File: config.mk
export PLATFORM = asap7
export DESIGN_NAME = valid_stream_receiver
export DESIGN_NICKNAME = d
export VERILOG_FILES = /design/src/rtl/valid_stream_receiver.sv
export SDC_FILE = /design/constraint.sdc
export NUM_CORES = 1
export LEC_CHECK = 0
export ABC_AREA = 1
export BUFFER_PORTS_ARGS = -buffer_cell BUFx4_ASAP7_75t_R
export CAP_MARGIN = 10
export CORE_MARGIN = 1
export CORE_UTILIZATION = 25
export CORNER = BC
export DETAILED_ROUTE_END_ITERATION = 8
export HOLD_SLACK_MARGIN = 2.0
export SLEW_MARGIN = 20
export SYNTH_ARGS = -nofsm -noshare
export SYNTH_HDL_FRONTEND = slang
export SYNTH_SLANG_ARGS = --single-unit
File: constraint.sdc
# times in ps, capacitances in fF
create_clock -name clk -period 260 [get_ports clk]
set_input_delay 65 -clock clk [delete_from_list [all_inputs] [get_ports clk]]
set_output_delay 65 -clock clk [all_outputs]
set_load 1 [all_outputs]
File: src/rtl/valid_stream_receiver.sv
// ============================================================================
// Module      : valid_stream_receiver
// Description : Valid-only stream to AXI-Stream bridge. Incoming beats are
//               buffered in a DEPTH-entry FWFT FIFO; beats arriving while
//               full are dropped and flagged. Define RX_DROP_COUNT_EN to
//               build the saturating dropped-beat counter.
// Revision    : 1.0 - initial release
// ============================================================================
`default_nettype none

module valid_stream_receiver #(
    parameter int WIDTH = 32,
    parameter int DEPTH = 16
) (
    input  logic                       clk,
    input  logic                       rst,
    input  logic [WIDTH-1:0]           in_data,
    input  logic                       in_valid,
    output logic [WIDTH-1:0]           m_axis_tdata,
    output logic                       m_axis_tvalid,
    input  logic                       m_axis_tready,
    output logic [$clog2(DEPTH):0]     level,
    output logic                       overflow,
    input  logic                       overflow_clr,
    output logic [15:0]                drop_count
);

    localparam int PTR_W = $clog2(DEPTH);
    localparam int LVL_W = PTR_W + 1;
    localparam logic [LVL_W-1:0] C_FULL = LVL_W'(DEPTH);

    logic [WIDTH-1:0] mem_q [DEPTH];
    logic [PTR_W-1:0] wr_ptr_q, wr_ptr_d;
    logic [PTR_W-1:0] rd_ptr_q, rd_ptr_d;
    logic [LVL_W-1:0] level_q, level_d;
    logic [LVL_W-1:0] level_after_pop;
    logic [WIDTH-1:0] tdata_q, tdata_d;
    logic             tvalid_q;
    logic             overflow_q;
    logic             push, pop, drop;

    assign pop  = tvalid_q & m_axis_tready;
    assign push = in_valid & ~rst & ((level_q != C_FULL) | pop);
    assign drop = in_valid & ~rst & ~push;

    assign level_after_pop = level_q - LVL_W'(pop);

    always_comb begin
        wr_ptr_d = wr_ptr_q;
        rd_ptr_d = rd_ptr_q;
        level_d  = level_q;
        tdata_d  = tdata_q;
        if (push) wr_ptr_d = wr_ptr_q + PTR_W'(1);
        if (pop)  rd_ptr_d = rd_ptr_q + PTR_W'(1);
        case ({push, pop})
            2'b10:   level_d = level_q + LVL_W'(1);
            2'b01:   level_d = level_q - LVL_W'(1);
            default: level_d = level_q;
        endcase
        // Next head: the beat being written now if nothing older remains,
        // otherwise the entry the read pointer lands on.
        if (level_after_pop != '0)
            tdata_d = mem_q[rd_ptr_d];
        else if (push)
            tdata_d = in_data;
    end

    always_ff @(posedge clk) begin
        if (push) mem_q[wr_ptr_q] <= in_data;
    end

    always_ff @(posedge clk) begin
        if (rst) begin
            wr_ptr_q   <= '0;
            rd_ptr_q   <= '0;
            level_q    <= '0;
            tdata_q    <= '0;
            tvalid_q   <= 1'b0;
            overflow_q <= 1'b0;
        end else begin
            wr_ptr_q <= wr_ptr_d;
            rd_ptr_q <= rd_ptr_d;
            level_q  <= level_d;
            tdata_q  <= tdata_d;
            tvalid_q <= (level_d != '0);
            if (drop)
                overflow_q <= 1'b1;
            else if (overflow_clr)
                overflow_q <= 1'b0;
        end
    end

`ifdef RX_DROP_COUNT_EN
    logic [15:0] drop_count_q;

    always_ff @(posedge clk) begin
        if (rst)
            drop_count_q <= '0;
        else if (overflow_clr)
            drop_count_q <= drop ? 16'd1 : 16'd0;
        else if (drop && drop_count_q != 16'hFFFF)
            drop_count_q <= drop_count_q + 16'd1;
    end

    assign drop_count = drop_count_q;
`else
    assign drop_count = 16'd0;
`endif

    assign m_axis_tdata  = tdata_q;
    assign m_axis_tvalid = tvalid_q;
    assign level         = level_q;
    assign overflow      = overflow_q;

endmodule

`default_nettype wire

==> results of run 1 <==
==> metal layers <==
metal,up-vias,global-route usage
M1,11281,-
M2,17381,0.179
M3,1587,0.153
M4,128,0.0123
M5,0,0.00814
M6,0,0
M7,-,0
==> worst max-delay path, delay by kind of cell (launching register included) <==
family                 cells  cell delay [ps]
XOR/XNOR                   1               23
AO/OA/AOI/OAI              2               26
AND/OR/NAND/NOR            3               63
buffers and inverters      3               52
flip-flops                 1               49
==> registers in the layout (all words and copies together) (netlist names) <==
signal	flops
mem_q	512
m_axis_tdata	32
level	5
rd_ptr_q	4
wr_ptr_q	4
m_axis_tvalid	1
overflow	1
==> power groups by stage <==
stage | clock (µW) | sequential [µW] | combinational (µW)
after floorplan | 0 | 3920 | 2290
after global placement | 0 | 3930 | 3120
after detailed placement | 0 | 3930 | 3120
after CTS | 2540 | 3810 | 3130
after global routing | 2630 | 3820 | 3260
final | 2520 | 3810 | 3120
==> final cells by class <==
cell class / instances / area [µm²]
tap: 381 / 11.1
timing repair buffer: 388 / 45.3
multi-input combinational: 2182 / 224
clock buffer: 47 / 12.1
tie: 16 / 0.700
sequential: 559 / 163
inverter: 305 / 13.4
clock inverter: 4 / 0.889
fill: 7274 / 1220
==> cell families (layout without fill, tap and decap cells) <==
| kind of cell | after synthesis | count (layout) | synth area share |
|---|---|---|---|
| adders and majority gates | 1 | 1 | 0.000479 |
| AOI/OAI and AO/OA | 1202 | 1202 | 0.317 |
| buffers and inverters | 624 | 744 | 0.0932 |
| DFF | 559 | 559 | 0.383 |
| xor gates and xnor gates | 8 | 8 | 0.00301 |
| other | 1 | 16 | 0.000103 |
| and+or+nand+nor | 971 | 971 | 0.203 |
==> cells in the mapped netlist, types with 5 or more instances <==
cell type    n
AND2x2       9
AND3x1     261
AO21x1     158
AO21x2      89
AOI211x1    64
AOI21x1    358
AOI22x1     32
BUFx2      224
BUFx3       67
BUFx4f       5
BUFx6f      18
DFFHQNx1   559
INVx1      302
NAND2x1    413
NAND2x2     11
NAND3x1      7
NOR2x1     263
OA21x2     266
OAI21x1    231
XOR2x2       7
==> worst min-delay path by stage <==
stage	from	end	slack (ps)	cells after the start
after global routing	in_data[19]	mem_q[13][19]	7	2
final	in_data[29]	m_axis_tdata[29]	11	3
after global placement	mem_q[0][22]	mem_q[0][22]	45	2
after CTS	in_data[18]	mem_q[6][18]	6	2
after floorplan	mem_q[0][21]	mem_q[0][21]	44	2
after detailed placement	mem_q[0][28]	mem_q[0][28]	45	2
==> metrics by stage <==
stage	area [µm²]	power (µW)	std cells
4_1_cts	470	9490	3882
5_1_grt	471	9700	3882
6_report	471	9450	3882
3_3_place_gp	457	7050	3830
2_1_floorplan	427	6210	3381
3_5_place_dp	457	7050	3830
==> repair_timing <==
action / in CTS / in global routing
gates resized for setup: 0 / 4
hold buffers: 1 / 0
endpoints found under the hold margin: 1 / 0
setup endpoints to repair: 0 / 7
==> impl_metrics.json, run 1 <==
{
  "status": "finished, final reports clean",
  "cts.sink_count": 559,
  "wl_m3_mm": 5.82,
  "synth_ff_type": "DFFHQNx1",
  "setup_viol": 0,
  "postRouteAntennaNets": 0,
  "worstRegToRegCells": 9,
  "synth_cell_types": 35,
  "wirelength_m2_mm": 4.70,
  "vdd_drop_max_mv": 7.75,
  "r2r-start": "m_axis_tvalid",
  "antenna_cells": 0,
  "layout.nets": 3518,
  "grt_pass1_vias": 26044,
  "reg2reg_setup_slack_ps": 6,
  "critPathKind": "flip-flop to flip-flop",
  "grt_start_max_net_pins": 32,
  "p_sw_uw": 3170,
  "power_leakage_uw": 0.330,
  "drcViolationCount": 0,
  "root_buffer": "BUFx8",
  "slew_headroom": 0.450,
  "internal_power_uw": 6270,
  "tns_ps": 0,
  "power_density_nw_per_um2": 20100,
  "path_cells": "INVx5, NAND2x2, BUFx3, XOR2x2, OR4x2, NOR2x2, BUFx6f, AOI22x1, AOI21x1",
  "cap_viol_max_count": 0,
  "worstPathArrival_ps": 315,
  "finalCritPeriodShare": 0.978,
  "die_area_um2": 1870,
  "yosysWarnings": 1,
  "p_comb_frac": 0.330,
  "maxSlewViolCount": 0,
  "fin_util": 0.278,
  "htree_levels": 1,
  "holdWs_ps": 10.9,
  "swShare": 0.336,
  "crit_required_ps": 320,
  "cts_buffer_depth": 3,
  "insertion_delay_ps": 83,
  "synth_area_leaders": "DFFHQNx1, AOI21x1, NAND2x1, OA21x2, OAI21x1",
  "clkTransAtPathRegs_ps": 27,
  "final_cell_mix": "DFFHQNx1, NAND2x1, AOI21x1, INVx1, OA21x2",
  "clkPwrFrac": 0.267,
  "die_h_um": 43.3,
  "grt_overflow": 0,
  "max_stage_delay_ps": 49,
  "hpwl_mm": 8.16,
  "finalHoldViolations": 0,
  "cts_tree": "built",
  "wl_per_cell_um": 3.01,
  "cpMaxStageDelayCell": "DFFHQNx1",
  "yosysSeqAreaShare": 0.383,
  "row_count": 152,
  "reg2reg_to": "m_axis_tdata[4]",
  "grtUsageTotal": 0.0731,
  "grt_pass1_wl_mm": 16.7,
  "syn2layout_area_growth_pct": 10.5,
  "cts_setup_buffers": 0,
  "numCtsBuffers": 28,
  "rsz0062_at_grt": "false",
  "p_seq_frac": 0.403,
  "first_iter_violations": 467,
  "first_pass_iters": 4,
  "cp-start-kind": "flip-flop",
  "layout_setup_ws_ps": 5.71,
  "end_kind": "flip-flop",
  "syn_avg_cell_area_um2": 0.127,
  "vias": 30377,
  "ys_seq_elements": 559,
  "layout-drive-gt1-share": 0.242,
  "core_area_um2": 1690,
  "highest_layer": "M5",
  "final_common_cell": "DFFHQNx1",
  "initial_core_util": 0.252,
  "die_w_um": 43.3,
  "portBuffers": 75,
  "io_pins": 92,
  "fmax_ghz": 3.93,
  "async_reset_ff_frac": 0,
  "cp_max_fo": 17,
  "synthCells": 3366,
  "viasPerCell": 7.83,
  "yosysTopAreaCellShare": 0.383,
  "skew_ps": 11.5,
  "yosysTopAreaCell": "DFFHQNx1",
  "crit_end": "m_axis_tdata[4]",
  "tightest_slew_ps": 176,
  "synth_area_um2": 426,
  "min_period_ps": 254,
  "pre_cts_ws_ps": -15.4,
  "hold_class": "input port to flip-flop",
  "wl_m4_um": 987,
  "totalWireLength_mm": 11.7,
  "routabilityCongestion": 0.565,
  "crit_path_start": "m_axis_tvalid"
}
No activity file was read; power rests on OpenSTA's default activity.
==> run 2: changes to the inputs <==
--- a/config.mk
+++ b/config.mk
@@ -13,7 +13,8 @@
 export CORNER = BC
 export DETAILED_ROUTE_END_ITERATION = 8
 export HOLD_SLACK_MARGIN = 2.0
-export SLEW_MARGIN = 20
+export REMOVE_ABC_BUFFERS = 1
+export SLEW_MARGIN = 10
 export SYNTH_ARGS = -nofsm -noshare
 export SYNTH_HDL_FRONTEND = slang
 export SYNTH_SLANG_ARGS = --single-unit
==> impl_metrics.json, run 2 (synthesis gave the netlist of run 1 again) <==
{
  "status": "finished with violations",
  "violations": "negative setup slack",
  "wl_per_cell_um": 2.90,
  "viasPerCell": 7.83,
  "end_kind": "flip-flop",
  "layout_setup_ws_ps": -6.28,
  "slew_headroom": 0.357,
  "totalWireLength_mm": 11.3,
  "hold_buffers": 0,
  "post_dp_cell_area_um2": 456,
  "layout.nets": 3527,
  "cts.sink_count": 559,
  "dp.cells": 3826,
  "row_count": 152,
  "finalHoldViolations": 0,
  "die_h_um": 43.3,
  "holdWs_ps": 12.0,
  "initial_core_util": 0.252,
  "design_area_um2": 472,
  "rsz0062_at_grt": "true",
  "power_density_nw_per_um2": 20200,
  "cts_buffer_depth": 3,
  "final_common_cell": "DFFHQNx1",
  "vdd_drop_max_mv": 6.55,
  "grtUsageTotal": 0.0712,
  "cp-start-kind": "flip-flop",
  "grt_pass1_vias": 26110,
  "routabilityCongestion": 0.563,
  "drcViolationCount": 0,
  "io_pins": 92,
  "portBuffers": 75,
  "tns_ps": -145,
  "wl_m3_mm": 5.25,
  "cp_max_fo": 16,
  "wirelength_m2_mm": 4.83,
  "layout-drive-gt1-share": 0.245,
  "first_iter_violations": 390,
  "fmax_ghz": 3.76,
  "syn2layout_area_growth_pct": 10.9,
  "tightest_slew_ps": 206,
  "grt_pass1_wl_mm": 16.4,
  "numCtsBuffers": 34,
  "cts_tree": "built",
  "largest_reg_flops": 512,
  "postRouteAntennaNets": 0,
  "hpwl_mm": 7.75,
  "vias": 30482,
  "core_area_um2": 1690,
  "crit_required_ps": 324,
  "insertion_delay_ps": 76,
  "final_cells": 3894,
  "cap_viol_max_count": 0,
  "skew_ps": 7.69,
  "power_leakage_uw": 0.329,
  "htree_levels": 2,
  "wl_m4_um": 978,
  "grt_overflow": 0,
  "multi_input_area_um2": 224,
  "top_register": "mem_q",
  "critPathKind": "flip-flop to flip-flop",
  "first_pass_iters": 4,
  "seq_area_um2": 163,
  "nFillCells": 7302,
  "root_buffer": "BUFx8",
  "clkTransAtPathRegs_ps": 15,
  "grt_start_max_net_pins": 48,
  "min_period_ps": 266,
  "die_w_um": 43.3,
  "worstPathArrival_ps": 330,
  "maxSlewViolCount": 0,
  "finalCritPeriodShare": 1.02,
  "final_cell_mix": "DFFHQNx1, NAND2x1, AOI21x1, INVx1, OA21x2",
  "antenna_cells": 0,
  "setup_viol": 49,
  "die_area_um2": 1870,
  "hold_class": "input port to flip-flop"
}
[run 2: worst max-delay path: stages, from the launching register on]
cell and delay [ps]:
DFFHQNx2 50, INVx5 9, NAND2x2 6, AND2x2 16
AOI21x1 26, AND3x2 45, NAND2x2 23, BUFx6f 23
NAND2x1 15, OA21x2 17
[run 2: final cells by class]
class / count / share of cell area
clock buffer: 51 / 0.0258
tie: 16 / 0.00148
clock inverter: 9 / 0.00457
sequential: 559 / 0.345
timing repair buffer: 391 / 0.0962
multi-input combinational: 2182 / 0.475
tap: 381 / 0.0235
inverter: 305 / 0.0285
[run 2: final timing paths]
path	startpoint	to	slack, ps	depth (start not counted)
worst max register to register	m_axis_tvalid	mem_q[3][19]	-6	9
worst min-delay path	overflow_clr	overflow	12	3
worst min register to register	mem_q[0][25]	mem_q[0][25]	45	2
worst max-delay path	m_axis_tvalid	mem_q[3][19]	-6	9
[run 2: report_power, final]
group | internal [µW] | leakage (µW) | switching (µW)
clock network | 1320 | 0.0128 | 1270
registers | 3690 | 0.0817 | 123
logic | 1310 | 0.235 | 1840
total | 6320 | 0.329 | 3230
[run 2: repair_timing]
| action | CTS | global route |
|---|---|---|
| gates resized for setup | 0 | 8 |
| setup endpoints to repair | 0 | 99 |
| setup buffers | 0 | 6 |
| endpoints found under the hold margin | 0 | 0 |
[run 2: layer usage]
metal | vias to the layer above | GRT usage | share of wire
M3 | 1579 | 0.139 | 0.46
M6 | 0 | 0 | 0
M4 | 156 | 0.0145 | 0.087
M2 | 17445 | 0.181 | 0.43
M1 | 11302 | - | -
M7 | - | 0 | 0
M5 | 0 | 0.0122 | 0.021
[run 2: metrics by stage]
| stage | worst slack, ps | total power [µW] | utilization |
|---|---|---|---|
| 2_1_floorplan | -1246 | 6900 | - |
| 3_3_place_gp | -23.3 | 7050 | 0.270 |
| 3_5_place_dp | -23.9 | 7050 | 0.270 |
| 4_1_cts | 1.38 | 9560 | 0.278 |
| 5_1_grt | -8.50 | 9820 | 0.279 |
| 6_report | -6.28 | 9550 | 0.279 |
==> run 3: changes to the inputs <==
--- a/config.mk
+++ b/config.mk
@@ -8,11 +8,14 @@
 export ABC_AREA = 1
 export BUFFER_PORTS_ARGS = -buffer_cell BUFx4_ASAP7_75t_R
 export CAP_MARGIN = 10
+export CELL_PAD_IN_SITES_DETAIL_PLACEMENT = 1
+export CELL_PAD_IN_SITES_GLOBAL_PLACEMENT = 1
 export CORE_MARGIN = 1
-export CORE_UTILIZATION = 25
+export CORE_UTILIZATION = 45
 export CORNER = BC
 export DETAILED_ROUTE_END_ITERATION = 8
 export HOLD_SLACK_MARGIN = 2.0
+export PLACE_DENSITY_LB_ADDON = 0.1
 export REMOVE_ABC_BUFFERS = 1
 export SLEW_MARGIN = 10
 export SYNTH_ARGS = -nofsm -noshare
==> impl_metrics.json, run 3 (synthesis gave the netlist of run 1 again) <==
{
  "vdd_drop_max_mv": 8.65,
  "multi_input_area_um2": 224,
  "cts_buffer_depth": 3,
  "power_density_nw_per_um2": 20600,
  "layout.nets": 3522,
  "wl_m4_um": 803,
  "maxSlewViolCount": 0,
  "skew_ps": 8.76,
  "dp.cells": 3728,
  "hold_class": "input port to flip-flop",
  "finalCritPeriodShare": 0.984,
  "grt_start_max_net_pins": 46,
  "crit_required_ps": 328,
  "die_w_um": 32.8,
  "grt_overflow": 0,
  "rsz0062_at_grt": "true",
  "grt_pass1_vias": 28193,
  "max_stage_delay_ps": 49,
  "min_path_cells": 3,
  "clkTransAtPathRegs_ps": 16,
  "end_kind": "flip-flop",
  "worstPathArrival_ps": 324,
  "wirelength_m2_mm": 4.83,
  "final_common_cell": "DFFHQNx1",
  "insertion_delay_ps": 80,
  "cap_viol_max_count": 0,
  "worstHoldStart": "in_data[26]",
  "grt_use_m4": 0.0127,
  "antenna_cells": 0,
  "nFillCells": 6097,
  "grt.busiest_layer": "M2",
  "min_period_ps": 256,
  "finalHoldViolations": 0,
  "power_uw": 9670,
  "initial_core_util": 0.454,
  "setup_viol": 0,
  "cp-start-kind": "flip-flop",
  "seq_area_um2": 163,
  "row_count": 113,
  "path_cells": "INVx5, NAND2x2, AND2x2, AOI21x1, AND3x4, NAND2x2, BUFx3, BUFx3, OA21x2",
  "grt_use_m3": 0.272,
  "grt.m2_usage": 0.318,
  "fmax_ghz": 3.91,
  "tightest_slew_ps": 128,
  "syn2layout_area_growth_pct": 10.2,
  "grt_pass1_wl_mm": 17.1,
  "vias": 30792,
  "cts.sink_count": 559,
  "cp_max_fo": 11,
  "final_cell_mix": "DFFHQNx1, NAND2x1, AOI21x1, INVx1, OA21x2",
  "root_buffer": "BUFx8",
  "drcViolationCount": 0,
  "worstRegToRegCells": 9,
  "wl_per_cell_um": 3.06,
  "die_area_um2": 1070,
  "min_to": "m_axis_tdata[26]",
  "totalWireLength_mm": 11.6,
  "grtUsageTotal": 0.127,
  "r2r-start": "m_axis_tvalid",
  "io_pins": 92,
  "reg2reg_to": "mem_q[6][1]",
  "status": "finished, final reports clean",
  "postRouteAntennaNets": 0,
  "first_iter_violations": 428,
  "die_h_um": 32.8,
  "reg2reg_setup_slack_ps": 4,
  "wl_m3_mm": 5.80,
  "holdWs_ps": 13.3,
  "largest_reg_flops": 512,
  "final_cells": 3790,
  "critPathKind": "flip-flop to flip-flop",
  "cpMaxStageDelayCell": "DFFHQNx1",
  "slew_headroom": 0.601,
  "layout-drive-gt1-share": 0.243,
  "portBuffers": 75,
  "core_area_um2": 937,
  "power_leakage_uw": 0.332,
  "top_register": "mem_q",
  "first_pass_iters": 4,
  "hpwl_mm": 8.13,
  "numCtsBuffers": 31,
  "cts_tree": "built",
  "viasPerCell": 8.12,
  "routabilityCongestion": 0.573,
  "htree_levels": 1
}
==> run 3: what timing repair did <==
item,in CTS,in global routing
gates cloned,0,1
hold endpoints to repair,1,0
setup endpoints to repair,9,36
gates resized for setup,0,16
hold buffers,1,0
setup buffers,2,3
pin swaps,1,13
==> run 3: worst max-delay path, delay by kind of cell, from the launching register on <==
family                 cells  cell delay [ps]
and+or+nand+nor            4               86
buffers and inverters      3               57
DFF                        1               49
AOI/OAI and AO/OA          2               41
==> run 3: stage by stage <==
step	instance area (µm²)	worst slack [ps]	utilization	setup TNS (ps)
2_1_floorplan	400	-1246	-	-115256
3_3_place_gp	453	-28.2	0.483	-5355
6_report	469	4.22	0.501	0
3_5_place_dp	453	-29.5	0.483	-6274
4_1_cts	468	0.0163	0.499	0
5_1_grt	469	-0.733	0.501	-1.37
==> run 3: area by class of cell <==
| cell class | instances | area share |
|---|---|---|
| repair buffers | 389 | 0.0961 |
| inverters | 305 | 0.0287 |
| flip-flops and latches | 559 | 0.347 |
| clock buffers | 50 | 0.0295 |
| clock inverters | 6 | 0.00109 |
| tie cells | 16 | 0.00149 |
| well taps | 283 | 0.0176 |
| multi-input cells | 2182 | 0.478 |
==> run 3: power breakdown <==
| group | internal [µW] | switching, µW | leakage [µW] |
|---|---|---|---|
| registers | 3690 | 127 | 0.0817 |
| logic | 1260 | 1840 | 0.237 |
| clock network | 1530 | 1220 | 0.0141 |
==> run 3: per-layer routing <==
layer / share of wire / up-vias
M1: - / 11289
M2: 0.42 / 18015
M3: 0.50 / 1357
M4: 0.069 / 131
M5: 0.013 / 0
M6: 0 / 0
M7: 0 / -
==> run 3: how the worst max path moves through the flow <==
stage                        from                to  depth (start not counted)
detailed placement  m_axis_tready  m_axis_tdata[12]                         12
global route        m_axis_tvalid  m_axis_tdata[17]                         12
floorplan           m_axis_tvalid  m_axis_tdata[27]                          9
global placement    m_axis_tready   m_axis_tdata[3]                         12
CTS                 m_axis_tvalid   m_axis_tdata[2]                         10
finish              m_axis_tvalid       mem_q[6][1]                          9
